[src/rtl/lcd_bus_sequencer_pkg.sv]
// Shared definitions for the LCD bus sequencer: FSM state encodings, queue
// entry layout, busy-flag bit position and the phase-counter helper.
package lcd_bus_sequencer_pkg;

  localparam int ENTRY_W      = 9;
  localparam int LCD_BUSY_BIT = 7;
  localparam int PHASE_W      = 16;

  typedef enum logic [2:0] {
    ST_IDLE,
    ST_W_SETUP,
    ST_W_PULSE,
    ST_W_HOLD,
    ST_R_SETUP,
    ST_R_PULSE,
    ST_R_HOLD,
    ST_WAIT
  } state_t;

  typedef struct packed {
    logic       rs;
    logic [7:0] data;
  } entry_t;

  // True on the last cycle of a phase that lasts 'cycles' clocks.
  function automatic logic phase_done(input logic [PHASE_W-1:0] phase,
                                      input int cycles);
    return phase == PHASE_W'(cycles - 1);
  endfunction

endpackage

[src/rtl/lcd_bus_sequencer_fifo.sv]
// lcd_cmd_fifo: synchronous FIFO holding {rs, data} entries for the LCD
// sequencer. A push while full is accepted when a pop happens in the same cycle.
module lcd_cmd_fifo
  import lcd_bus_sequencer_pkg::*;
#(
  parameter int DEPTH = 4,
  parameter int WIDTH = ENTRY_W
) (
  input  logic             clk,
  input  logic             reset,
  input  logic             push,
  input  logic             pop,
  input  logic [WIDTH-1:0] din,
  output logic [WIDTH-1:0] dout,
  output logic             full,
  output logic             empty
);

  localparam int PTR_W = $clog2(DEPTH);
  localparam int CNT_W = PTR_W + 1;

  logic [WIDTH-1:0] mem [DEPTH];
  logic [PTR_W-1:0] wr_ptr;
  logic [PTR_W-1:0] rd_ptr;
  logic [CNT_W-1:0] count;
  logic             do_push;
  logic             do_pop;

  assign do_pop  = pop && !empty;
  assign do_push = push && (!full || do_pop);
  assign full    = (count == CNT_W'(DEPTH));
  assign empty   = (count == '0);
  assign dout    = mem[rd_ptr];

  // Entry storage.
  // NOTE: the array has no reset; occupancy is tracked by count, so stale
  // contents are never observed and the storage can map to plain RAM.
  always_ff @(posedge clk) begin
    if (do_push) mem[wr_ptr] <= din;
  end

  // Pointers and occupancy; power-of-2 depth lets the pointers wrap naturally.
  // NOTE: sequential state uses non-blocking assignments so every flop
  // samples the pre-edge values regardless of statement order.
  always_ff @(posedge clk) begin
    if (reset) begin
      wr_ptr <= '0;
      rd_ptr <= '0;
      count  <= '0;
    end else begin
      if (do_push) wr_ptr <= wr_ptr + 1'b1;
      if (do_pop)  rd_ptr <= rd_ptr + 1'b1;
      case ({do_push, do_pop})
        2'b10:   count <= count + 1'b1;
        2'b01:   count <= count - 1'b1;
        default: count <= count;
      endcase
    end
  end

endmodule

[src/rtl/lcd_bus_sequencer.sv]
// lcd_bus_sequencer: queues CPU command/data bytes and replays them to a
// character LCD with E/RS/RnW timing. Define LCD_BUSY_POLL_EN to poll the
// LCD busy flag after each write; otherwise a fixed EXEC_CYC wait is used.
module lcd_bus_sequencer
  import lcd_bus_sequencer_pkg::*;
#(
  parameter int FIFO_DEPTH = 4,
  parameter int SETUP_CYC  = 1,
  parameter int PULSE_CYC  = 4,
  parameter int HOLD_CYC   = 1,
  parameter int EXEC_CYC   = 40,
  parameter int POLL_LIMIT = 255
) (
  input  logic       clk,
  input  logic       reset,
  input  logic       wr_en,
  input  logic       wr_rs,
  input  logic [7:0] wr_data,
  input  logic       clr_err,
  output logic       full,
  output logic       busy,
  output logic       ovf,
  output logic       tmo,
  output logic       lcd_e,
  output logic       lcd_rs,
  output logic       lcd_rnw,
  output logic [7:0] lcd_db_out,
  output logic       lcd_db_oe,
  input  logic [7:0] lcd_db_in
);

  state_t             state;
  logic [PHASE_W-1:0] phase;
  logic [ENTRY_W-1:0] fifo_dout;
  entry_t             head;
  logic               fifo_full;
  logic               fifo_empty;
  logic               pop;
  logic               unused_db_bits;

`ifdef LCD_BUSY_POLL_EN
  logic [7:0] poll_cnt;
  logic       busy_flag;
  localparam int unused_exec_cyc = EXEC_CYC;
`else
  localparam int unused_poll_limit = POLL_LIMIT;
  assign tmo = 1'b0;
`endif

  assign pop            = (state == ST_IDLE) && !fifo_empty;
  assign head           = entry_t'(fifo_dout);
  assign full           = fifo_full;
  assign busy           = (state != ST_IDLE) || !fifo_empty;
  assign unused_db_bits = ^lcd_db_in;

  lcd_cmd_fifo #(
    .DEPTH (FIFO_DEPTH),
    .WIDTH (ENTRY_W)
  ) u_fifo (
    .clk   (clk),
    .reset (reset),
    .push  (wr_en),
    .pop   (pop),
    .din   ({wr_rs, wr_data}),
    .dout  (fifo_dout),
    .full  (fifo_full),
    .empty (fifo_empty)
  );

  // Sticky overflow: a write meeting a full queue without a same-cycle pop is lost.
  always_ff @(posedge clk) begin
    if (reset) ovf <= 1'b0;
    else       ovf <= (ovf && !clr_err) || (wr_en && fifo_full && !pop);
  end

  // Bus sequencer: one state per bus phase, a shared phase counter, registered pins.
  always_ff @(posedge clk) begin
    if (reset) begin
      state      <= ST_IDLE;
      phase      <= '0;
      lcd_e      <= 1'b0;
      lcd_rs     <= 1'b0;
      lcd_rnw    <= 1'b0;
      lcd_db_out <= '0;
      lcd_db_oe  <= 1'b0;
`ifdef LCD_BUSY_POLL_EN
      poll_cnt   <= '0;
      busy_flag  <= 1'b0;
      tmo        <= 1'b0;
`endif
    end else begin
`ifdef LCD_BUSY_POLL_EN
      // NOTE: the later non-blocking write in ST_R_HOLD wins, so a timeout in
      // the same cycle as clr_err leaves tmo set.
      if (clr_err) tmo <= 1'b0;
`endif
      case (state)
        ST_IDLE: begin
          if (pop) begin
            state      <= ST_W_SETUP;
            phase      <= '0;
            lcd_rs     <= head.rs;
            lcd_rnw    <= 1'b0;
            lcd_db_out <= head.data;
            lcd_db_oe  <= 1'b1;
`ifdef LCD_BUSY_POLL_EN
            poll_cnt   <= '0;
`endif
          end
        end
        ST_W_SETUP: begin
          if (phase_done(phase, SETUP_CYC)) begin
            state <= ST_W_PULSE;
            phase <= '0;
            lcd_e <= 1'b1;
          end else phase <= phase + 1'b1;
        end
        ST_W_PULSE: begin
          if (phase_done(phase, PULSE_CYC)) begin
            state <= ST_W_HOLD;
            phase <= '0;
            lcd_e <= 1'b0;
          end else phase <= phase + 1'b1;
        end
        ST_W_HOLD: begin
          if (phase_done(phase, HOLD_CYC)) begin
            phase      <= '0;
            lcd_rs     <= 1'b0;
            lcd_db_out <= '0;
            lcd_db_oe  <= 1'b0;
`ifdef LCD_BUSY_POLL_EN
            state      <= ST_R_SETUP;
            lcd_rnw    <= 1'b1;
`else
            state      <= ST_WAIT;
`endif
          end else phase <= phase + 1'b1;
        end
`ifdef LCD_BUSY_POLL_EN
        ST_R_SETUP: begin
          if (phase_done(phase, SETUP_CYC)) begin
            state <= ST_R_PULSE;
            phase <= '0;
            lcd_e <= 1'b1;
          end else phase <= phase + 1'b1;
        end
        ST_R_PULSE: begin
          if (phase_done(phase, PULSE_CYC)) begin
            state     <= ST_R_HOLD;
            phase     <= '0;
            lcd_e     <= 1'b0;
            busy_flag <= lcd_db_in[LCD_BUSY_BIT];
          end else phase <= phase + 1'b1;
        end
        ST_R_HOLD: begin
          if (phase_done(phase, HOLD_CYC)) begin
            phase    <= '0;
            poll_cnt <= poll_cnt + 8'd1;
            if (busy_flag && ((poll_cnt + 8'd1) < 8'(POLL_LIMIT))) begin
              state <= ST_R_SETUP;
            end else begin
              state   <= ST_IDLE;
              lcd_rnw <= 1'b0;
              if (busy_flag) tmo <= 1'b1;
            end
          end else phase <= phase + 1'b1;
        end
`endif
        ST_WAIT: begin
          if (phase_done(phase, EXEC_CYC)) begin
            state <= ST_IDLE;
            phase <= '0;
          end else phase <= phase + 1'b1;
        end
        default: begin
          state <= ST_IDLE;
          phase <= '0;
        end
      endcase
    end
  end

endmodule

[config.mk]
export PLATFORM = asap7
export DESIGN_NAME = lcd_bus_sequencer
export DESIGN_NICKNAME = d
export VERILOG_FILES = /design/src/rtl/lcd_bus_sequencer_pkg.sv /design/src/rtl/lcd_bus_sequencer_fifo.sv /design/src/rtl/lcd_bus_sequencer.sv
export SDC_FILE = /design/constraint.sdc
export NUM_CORES = 1
export LEC_CHECK = 0
export BUFFER_PORTS_ARGS = -buffer_cell BUFx2_ASAP7_75t_R
export CORE_MARGIN = 1
export CORE_UTILIZATION = 60
export CORNER = BC
export DETAILED_ROUTE_END_ITERATION = 6
export PLACE_DENSITY = 0.82
export SYNTH_ARGS = -nofsm -noshare
export SYNTH_HDL_FRONTEND = slang
export SYNTH_HIERARCHICAL = 1
export SYNTH_MINIMUM_KEEP_SIZE = 0
export SYNTH_SLANG_ARGS = --single-unit
[constraint.sdc]
# times in ps, capacitances in fF
create_clock -name clk -period 477 [get_ports clk]
set_input_delay 23.85 -clock clk [delete_from_list [all_inputs] [get_ports clk]]
set_output_delay 23.85 -clock clk [all_outputs]
set_load 2 [all_outputs]
==> results of run 1 <==
## cells in the mapped netlist, drive strengths merged
| master | n |
|---|---|
| BUF | 31 |
| OR5 | 2 |
| OR4 | 8 |
| OA211 | 11 |
| DFFHQN | 76 |
| OA21 | 32 |
| OR3 | 17 |
| OAI22 | 1 |
| AND4 | 17 |
| NAND2 | 41 |
| AND3 | 22 |
| XNOR2 | 1 |
| XOR2 | 7 |
| INV | 50 |
| NOR2 | 25 |
| AND2 | 17 |
| OA221 | 1 |
| NAND3 | 2 |
| AOI21 | 5 |
| AO211 | 2 |
| AOI221 | 1 |
| AO21 | 36 |
| TIELO | 1 |
| OAI21 | 7 |
| AO22 | 9 |
| OR2 | 4 |
| AOI211 | 2 |
| AND5 | 1 |
## worst min-delay path, stage by stage
cell    delay [ps]
BUFx2           10
BUFx2           15
OA21x2          17
## per-layer routing
metal,global-route usage (%),wire length [µm]
M2,18.2,343
M7,0,0
M4,2.56,54
M3,15.2,409
M6,0,0
M5,2.46,22
## stage by stage
| stage | util [%] | instances |
|---|---|---|
| after floorplan | - | 430 |
| after CTS | 67.1 | 525 |
| after detailed placement | 62.7 | 496 |
| after global routing | 67.5 | 531 |
| after global placement | 62.7 | 496 |
| final | 67.5 | 531 |
## cell families (layout without fill, tap and decap cells)
family,Yosys count,in the layout,synth area share (%)
AOI/OAI and AO/OA,107,107,21.4
buffers and inverters,81,112,9.16
and+or+nand+nor,156,156,26.8
xor gates and xnor gates,8,8,2.33
DFF,76,76,40.2
other,1,2,0.0794
## power groups by stage
| stage | sequential (W) | clock (W) | combinational, W |
|---|---|---|---|
| 3_5_place_dp | 0.000360 | 0 | 0.000200 |
| 4_1_cts | 0.000351 | 0.000261 | 0.000203 |
| 2_1_floorplan | 0.000351 | 0 | 0.000190 |
| 6_report | 0.000351 | 0.000260 | 0.000204 |
| 3_3_place_gp | 0.000359 | 0 | 0.000198 |
| 5_1_grt | 0.000354 | 0.000269 | 0.000214 |
## area by class of cell
type                    count  area [µm²]  share of cell area, %
repair buffers             46        3.37                   5.55
tie cells                   2      0.0875                  0.144
multi-input cells         271        27.8                   45.9
inverters                  50        2.20                   3.63
well taps                  70        2.04                   3.36
flip-flops and latches     76        22.2                   36.5
clock buffers              16        2.99                   4.93
## worst paths after layout
check | endpoint | from
max | u_fifo/mem[1][2] | u_fifo/count[2]
min | u_fifo/mem[0][5] | wr_data[5]
max reg2reg | u_fifo/mem[1][2] | u_fifo/count[2]
min reg2reg | u_fifo/mem[0][6] | u_fifo/mem[0][6]
## registers in the layout, indices dropped and copies added (netlist names), named ones only
signal         flops
u_fifo/mem        36
phase             16
lcd_db_out         8
state              3
u_fifo/count       3
u_fifo/rd_ptr      2
u_fifo/wr_ptr      2
lcd_db_oe          1
lcd_e              1
lcd_rs             1
ovf                1
## timing repair
action	CTS	global route
resized for setup	0	0
hold buffers	13	6
endpoints found under the hold margin	26	7
==> results_dict.tcl, run 1 <==
set metrics [dict create \
    grt-ovfl-total 0 \
    critPathLaunchType "flip-flop" \
    skew_ps 4.31 \
    max_stage_delay_ps 61 \
    setup_ws_ps 167 \
    cts_root_buffer "BUFx2" \
    peakVddDrop_uv 4450 \
    switching_power_w 0.000221 \
    clock_path_buffers 2 \
    numPortBuffers 26 \
    drt_iter0_markers 106 \
    whs_ps 2.99 \
    critical_path.endpoint_type "flip-flop" \
    seq_area_frac_synth_pct 40.2 \
    cp_cell_sequence "AND3x2 > INVx1 > AND4x1 > BUFx3 > NOR2x2 > AOI211x1 > NAND2x2 > AO21x2" \
    grt_pass1_wl_um 1410 \
    ff2ff_setup_slack_ps 167 \
    critical-path-slowest-cell "AOI211x1" \
    post_cts.repair.setup_buffers 0 \
    grt_max_degree 37 \
    num_vias 3559 \
    rsz0062_at_grt "no" \
    wl_um 829 \
    p_sw_share_pct 27.2 \
    tightest_slew_ps 223 \
    min-delay-path-class "input port to flip-flop" \
    dr.pass1.iters 3 \
    clk_pin_slew_ps 29 \
    first_global_vias 3303 \
    netlist_area_um2 55.1 \
    synth.distinct_cells 43 \
    p_seq_share_pct 43.1 \
    finalHoldViolCount 0 \
    drc 0 \
    area_growth_pct 10.2 \
    preCtsSetupSlack_ps 169 \
    cts_made_buffers 9 \
    whs_path_depth 3 \
    gp_congestion 0.517 \
    ant_nets 0 \
    wl_per_cell_um 1.56 \
    synthTopCellsByArea "DFFHQNx1 40%, NAND2x1 6.4%, OA21x2 5.9%" \
    yosysTopAreaCell "DFFHQNx1" \
    layout_commonest_cell "DFFHQNx1" \
    p_int_w 0.000592 \
    finalPower_w 0.000814 \
    combPwrFrac_pct 25.0 \
    grtUsageTotal_pct 7.85 \
    finalSetupTns_ps 0 \
    ios 37 \
    final_layout_size_suffix_gt1_share_pct 34.5 \
    cp.arrival_ps 350 \
    p_clk_share_pct 31.9 \
    critPathKind "flip-flop to flip-flop" \
    syn_inst 429 \
    yosys_register_bits 76 \
    layout_common_cells "76 x DFFHQNx1, 54 x BUFx2, 49 x INVx1, 40 x NAND2x1, 32 x OA21x2" \
    dieArea_um2 134 \
    diodes 0 \
    worstSkewPairLatency_ps 48 \
    finalSetupViolCount 0 \
    finalNetCount 477 \
    tritoncts "built" \
    reg2regPathDepth 8 \
    status "completed" \
    p_per_area_nw_per_um2 13400 \
    chipWidth_um 11.6 \
    fin_crit_sh_pct 65.0 \
    fillCellCount 445 \
    finish.instance_area_um2 60.7 \
    htree_levels 3 \
    syn_avg_cell_area_um2 0.128 \
    hpwl_um 556 \
    slew_viol_final 0 \
    p_leak_nw 36.7 \
    num_rows 35 \
    crit_cells 8 \
    core_um2 89.8 \
    synth_top_area_share_pct 40.2 \
    period_needed_ps 310 \
    required_ps 517 \
    start_util_pct 61.3 \
    clock.fmax_mhz 3230 \
    place_area_um2 56.3 \
    cap_violations 0 \
    relSlewSlack_pct 30.3 \
    synth-warning-count 33 \
    cp_max_fo 27 \
    viasPerCell 6.70 \
    clock-sinks 76 \
    die_h_um 11.6 \
    path_delay_family "simple AND/OR/NAND/NOR gates" \
    worstPathBufferInverterCount 2 \
]
(Power assumes the default switching activity.)
==> run 2: changes to the inputs <==
==> constraint.sdc (replaced) <==
# times in ps, capacitances in fF
create_clock -name clk -period 299 [get_ports clk]
set_input_delay 14.95 -clock clk [delete_from_list [all_inputs] [get_ports clk]]
set_output_delay 14.95 -clock clk [all_outputs]
set_load 2 [all_outputs]
==> run 2 against run 1 <==
Against the previous run: cell area down 0.24%; non-clock buffer count grew 11; maximum frequency rose by 19%; combinational power grew 62%; via count up 1.8%; worst setup slack got worse by 130 ps; register-to-register slack worse by 130 ps; final cell count grew 2.1%; global-route usage rose by 0.22 points; clock power up 13%; highest routed layer unchanged.
==> results_dict.tcl, run 2 (synthesis results as in run 1) <==
set metrics [dict create \
    status "completed" \
    drc 0 \
    ant_nets 0 \
    grt_pass1_wl_um 1460 \
    largest_register_ffs 36 \
    p_leak_nw 36.3 \
    period_needed_ps 261 \
    top_regs "u_fifo/mem x36, phase x16, lcd_db_out x8" \
    combPwrFrac_pct 28.0 \
    core_um2 89.8 \
    multi_input_comb_area_um2 27.8 \
    grt-ovfl-total 0 \
    drt_iter0_markers 52 \
    hpwl_um 574 \
    finalSetupTns_ps 0 \
    critical-path-slowest-cell "DFFHQNx1" \
    whs_ps 2.37 \
    ios 37 \
    tightest_slew_ps 148 \
    finalNetCount 488 \
    slew_viol_final 0 \
    num_rows 35 \
    max_stage_delay_ps 59 \
    cts_hold_buf 24 \
    finalSetupViolCount 0 \
    critPathKind "flip-flop to flip-flop" \
    top_register "u_fifo/mem" \
    cp_max_fo 26 \
    finalHoldViolCount 0 \
    fin_crit_sh_pct 87.3 \
    min-delay-path-class "input port to flip-flop" \
    worstSkewPairLatency_ps 49 \
    dr.pass1.iters 2 \
    grt_max_degree 37 \
    skew_ps 5.44 \
    fillCellCount 470 \
    clock-sinks 76 \
    cp_cell_sequence "AND3x2 > INVx1 > AND4x1 > BUFx3 > INVx1 > OR3x1 > XOR2x2 > AND2x2" \
    num_vias 3624 \
    tritoncts "built" \
    register_area_um2 22.2 \
    layout_commonest_cell "DFFHQNx1" \
    critical_path.endpoint_type "flip-flop" \
    gp_congestion 0.529 \
    peakVddDrop_uv 6500 \
    cts_root_buffer "BUFx2" \
    numPortBuffers 26 \
    post_cts.repair.setup_buffers 0 \
    cap_violations 0 \
    die_h_um 11.6 \
    clock_path_buffers 2 \
    p_clk_share_pct 24.9 \
    p_per_area_nw_per_um2 19500 \
    start_util_pct 61.3 \
    required_ps 338 \
    wl_per_cell_um 1.60 \
    cts-resized-gates 0 \
    dieArea_um2 134 \
    rsz0062_at_grt "no" \
    diodes 0 \
    htree_levels 3 \
    relSlewSlack_pct 53.7 \
    cts_made_buffers 9 \
    p_int_w 0.000818 \
    clk_pin_slew_ps 32 \
    clock.fmax_mhz 3830 \
    crit_top_cell "INVx1" \
    critPathLaunchType "flip-flop" \
    switching_power_w 0.000364 \
    layout_common_cells "76 x DFFHQNx1, 61 x BUFx2, 49 x INVx1, 40 x NAND2x1, 32 x OA21x2" \
    cp.arrival_ps 300 \
    grtUsageTotal_pct 8.07 \
    final_layout_size_suffix_gt1_share_pct 36.0 \
    p_seq_share_pct 47.1 \
    viasPerCell 6.69 \
    area_growth_pct 9.90 \
    p_sw_share_pct 30.8 \
    wl_um 865 \
    first_global_vias 3407 \
    finalPower_w 0.00118 \
    chipWidth_um 11.6 \
]
## run 2: stage by stage
| stage | std cells | util [%] | area [µm²] | worst slack [ps] |
|---|---|---|---|---|
| 2_1_floorplan | 430 | - | 55.1 | 39.8 |
| 3_3_place_gp | 500 | 63.1 | 56.6 | 44.7 |
| 3_5_place_dp | 500 | 63.1 | 56.6 | 42.0 |
| 4_1_cts | 540 | 67.2 | 60.4 | 39.1 |
| 5_1_grt | 542 | 67.4 | 60.5 | 30.3 |
| 6_report | 542 | 67.4 | 60.5 | 38.0 |
## run 2: final cells by class
| class | count | share of cell area [%] |
|---|---|---|
| Inverter | 50 | 3.64 |
| Tap cell | 70 | 3.37 |
| Multi-Input combinational cell | 271 | 46.0 |
| Clock inverter | 5 | 0.747 |
| Clock buffer | 11 | 2.53 |
| Timing Repair Buffer | 57 | 6.99 |
| Sequential cell | 76 | 36.6 |
| Tie cell | 2 | 0.145 |
## run 2: power by group through the flow
stage	sequential, W	clock (W)	combinational (W)
floorplan	0.000561	0	0.000304
global placement	0.000571	0	0.000320
detailed placement	0.000572	0	0.000322
CTS	0.000557	0.000296	0.000331
global route	0.000561	0.000308	0.000347
finish	0.000557	0.000294	0.000331
## run 2: critical path: cells and delay by family (launching register included)
kind / cells / cell delay (ps)
AND/OR/NAND/NOR: 4 / 102
buffers and inverters: 3 / 60
flip-flops: 1 / 59
XOR/XNOR: 1 / 27
## run 2: layer usage
metal  wire length, µm  global-route usage, %
M7                   0                      0
M6                   0                      0
M5                  23                   2.49
M4                  49                   1.78
M3                 444                   16.7
M2                 347                   18.3
## run 2: final timing paths
check / cells past startpoint / startpoint / slack, ps / end
hold / removal: 4 / wr_data[3] / 2 / u_fifo/mem[1][3]
hold reg to reg: 2 / u_fifo/mem[0][0] / 46 / u_fifo/mem[0][0]
setup reg to reg: 8 / u_fifo/count[0] / 38 / flip-flop
setup / recovery: 8 / u_fifo/count[0] / 38 / flip-flop
==> run 3: changes to the inputs <==
==> constraint.sdc (replaced) <==
# times in ps, capacitances in fF
create_clock -name clk -period 299 [get_ports clk]
set_input_delay 44.85 -clock clk [delete_from_list [all_inputs] [get_ports clk]]
set_output_delay 44.85 -clock clk [all_outputs]
set_load 2 [all_outputs]
==> run 3 against run 2 <==
Against the previous run: global-route usage decreased by 0.19 points; largest power group unchanged; largest cell class unchanged; combinational power decreased by 2%; total power increased by 4.2%; maximum frequency decreased by 0.55%; flip-flop and latch count unchanged; worst setup slack got worse by 1.4 ps; sequential share of layout area increased by 0.88 points; non-clock buffer count decreased by 26; clock power increased by 19%; final cell count decreased by 4.8%; first-iteration DRC count increased by 40%.
==> results_dict.tcl, run 3 (synthesis results as in run 1) <==
set metrics [dict create \
    status "completed" \
    cts_root_buffer "BUFx2" \
    reg2regPathDepth 8 \
    required_ps 338 \
    clk_pin_slew_ps 29 \
    num_vias 3472 \
    place_area_um2 56.6 \
    first_global_vias 3270 \
    largest_register_ffs 36 \
    wirelength_m2_um 348 \
    fin_crit_sh_pct 87.8 \
    critical_path.endpoint_type "flip-flop" \
    critPathKind "flip-flop to flip-flop" \
    gp_congestion 0.529 \
    wl_um 836 \
    grt_max_degree 37 \
    cap_violations 0 \
    die_h_um 11.6 \
    cts-resized-gates 0 \
    core_um2 89.8 \
    num_rows 35 \
    dieArea_um2 134 \
    m4WireLength_um 51 \
    layout_commonest_cell "DFFHQNx1" \
    ios 37 \
    hpwl_um 574 \
    rsz0062_at_grt "no" \
    skew_ps 4.48 \
    post_cts.repair.setup_buffers 0 \
    grt-ovfl-total 0 \
    area_growth_pct 7.33 \
    grtUsageTotal_pct 7.88 \
    clock.fmax_mhz 3810 \
    layout_common_cells "76 x DFFHQNx1, 49 x INVx1, 40 x NAND2x1, 35 x BUFx2, 32 x OA21x2" \
    finalNetCount 462 \
    cts_hold_buf 0 \
    ff2ff_setup_slack_ps 37 \
    critPathLaunchType "flip-flop" \
    top_regs "u_fifo/mem x36, phase x16, lcd_db_out x8" \
    rr_startpoint "u_fifo/count[0]" \
    top_register "u_fifo/mem" \
    start_util_pct 61.3 \
    slew_viol_final 0 \
    ant_nets 0 \
    p_leak_nw 35.7 \
    drt_iter0_markers 73 \
    worstSkewPairLatency_ps 48 \
    clock_path_buffers 2 \
    min-delay-path-class "input port to flip-flop" \
    viasPerCell 6.73 \
    chipWidth_um 11.6 \
    tritoncts "built" \
    startpoint "u_fifo/count[0]" \
    peakVddDrop_uv 6080 \
    final_layout_size_suffix_gt1_share_pct 32.3 \
    drc 0 \
    wl_m3_um 414 \
    finalSetupTns_ps 0 \
    r2r_end "u_fifo/rd_ptr[1]" \
    cp.arrival_ps 301 \
    period_needed_ps 262 \
    grt_pass1_wl_um 1430 \
    numPortBuffers 26 \
    finalSetupViolCount 0 \
    diodes 0 \
    htree_levels 3 \
    cp_max_fo 26 \
    finish.instance_area_um2 59.1 \
    dr.pass1.iters 3 \
    clock-sinks 76 \
    relSlewSlack_pct 52.6 \
    setup.worst_path.end "u_fifo/rd_ptr[1]" \
    cts_made_buffers 9 \
    wl_per_cell_um 1.62 \
    p_per_area_nw_per_um2 20800 \
    finalHoldViolCount 0 \
    tightest_slew_ps 152 \
]
[run 3: changes by cell type in the layout (fill, tap and decap cells not counted), sizes merged]
cell  delta
BUF     -23
INV      -3
[run 3: worst max-delay path, stage by stage, from the launching register on]
cell and delay, ps:
DFFHQNx1 58, AND3x2 26, INVx1 9, AND4x1 31, BUFx3 31, INVx1 17
OR3x1 29, XOR2x2 27, AND2x2 15
[run 3: layer usage]
layer	up-vias	share of wire (%)	track usage [%]
M1	1466	-	-
M2	1850	42	18.5
M6	0	0	0
M7	-	0	0
M5	0	2.5	2.56
M3	131	50	15.6
M4	25	6.1	1.84
[run 3: how the worst min path moves through the flow]
stage,slack [ps],startpoint,cells past startpoint,end
after global routing,8,clr_err,3,ovf
after detailed placement,45,u_fifo/mem[0][5],2,u_fifo/mem[0][5]
after floorplan,40,reset,1,state[2]
after global placement,45,u_fifo/mem[0][3],2,u_fifo/mem[0][3]
after CTS,10,reset,2,u_fifo/wr_ptr[1]
final,11,reset,2,state[2]
[run 3: cell type report]
type | count | area, µm²
Tie cell | 2 | 0.0875
Multi-Input combinational cell | 271 | 27.8
Inverter | 50 | 2.20
Tap cell | 70 | 2.04
Clock inverter | 2 | 0.146
Clock buffer | 14 | 2.32
Timing Repair Buffer | 31 | 2.33
Sequential cell | 76 | 22.2
Fill cell | 460 | 30.7
[run 3: per-stage QoR]
step	power, W	hold WS [ps]	util, %	setup WS [ps]	cells
final	0.00123	10.9	65.8	36.5	516
after global routing	0.00127	8.33	65.8	28.0	516
after CTS	0.00123	9.52	65.8	39.4	516
after detailed placement	0.000895	45.0	63.1	42.4	500
after global placement	0.000891	44.9	63.1	44.5	500
after floorplan	0.000864	39.6	-	39.8	430
[run 3: power by group]
part           internal (W)  leakage, nW  total [W]  switching (W)
Clock              0.000208         2.17   0.000351       0.000143
Combinational      0.000169         21.6   0.000324       0.000155
Sequential         0.000501         11.9   0.000557      0.0000553
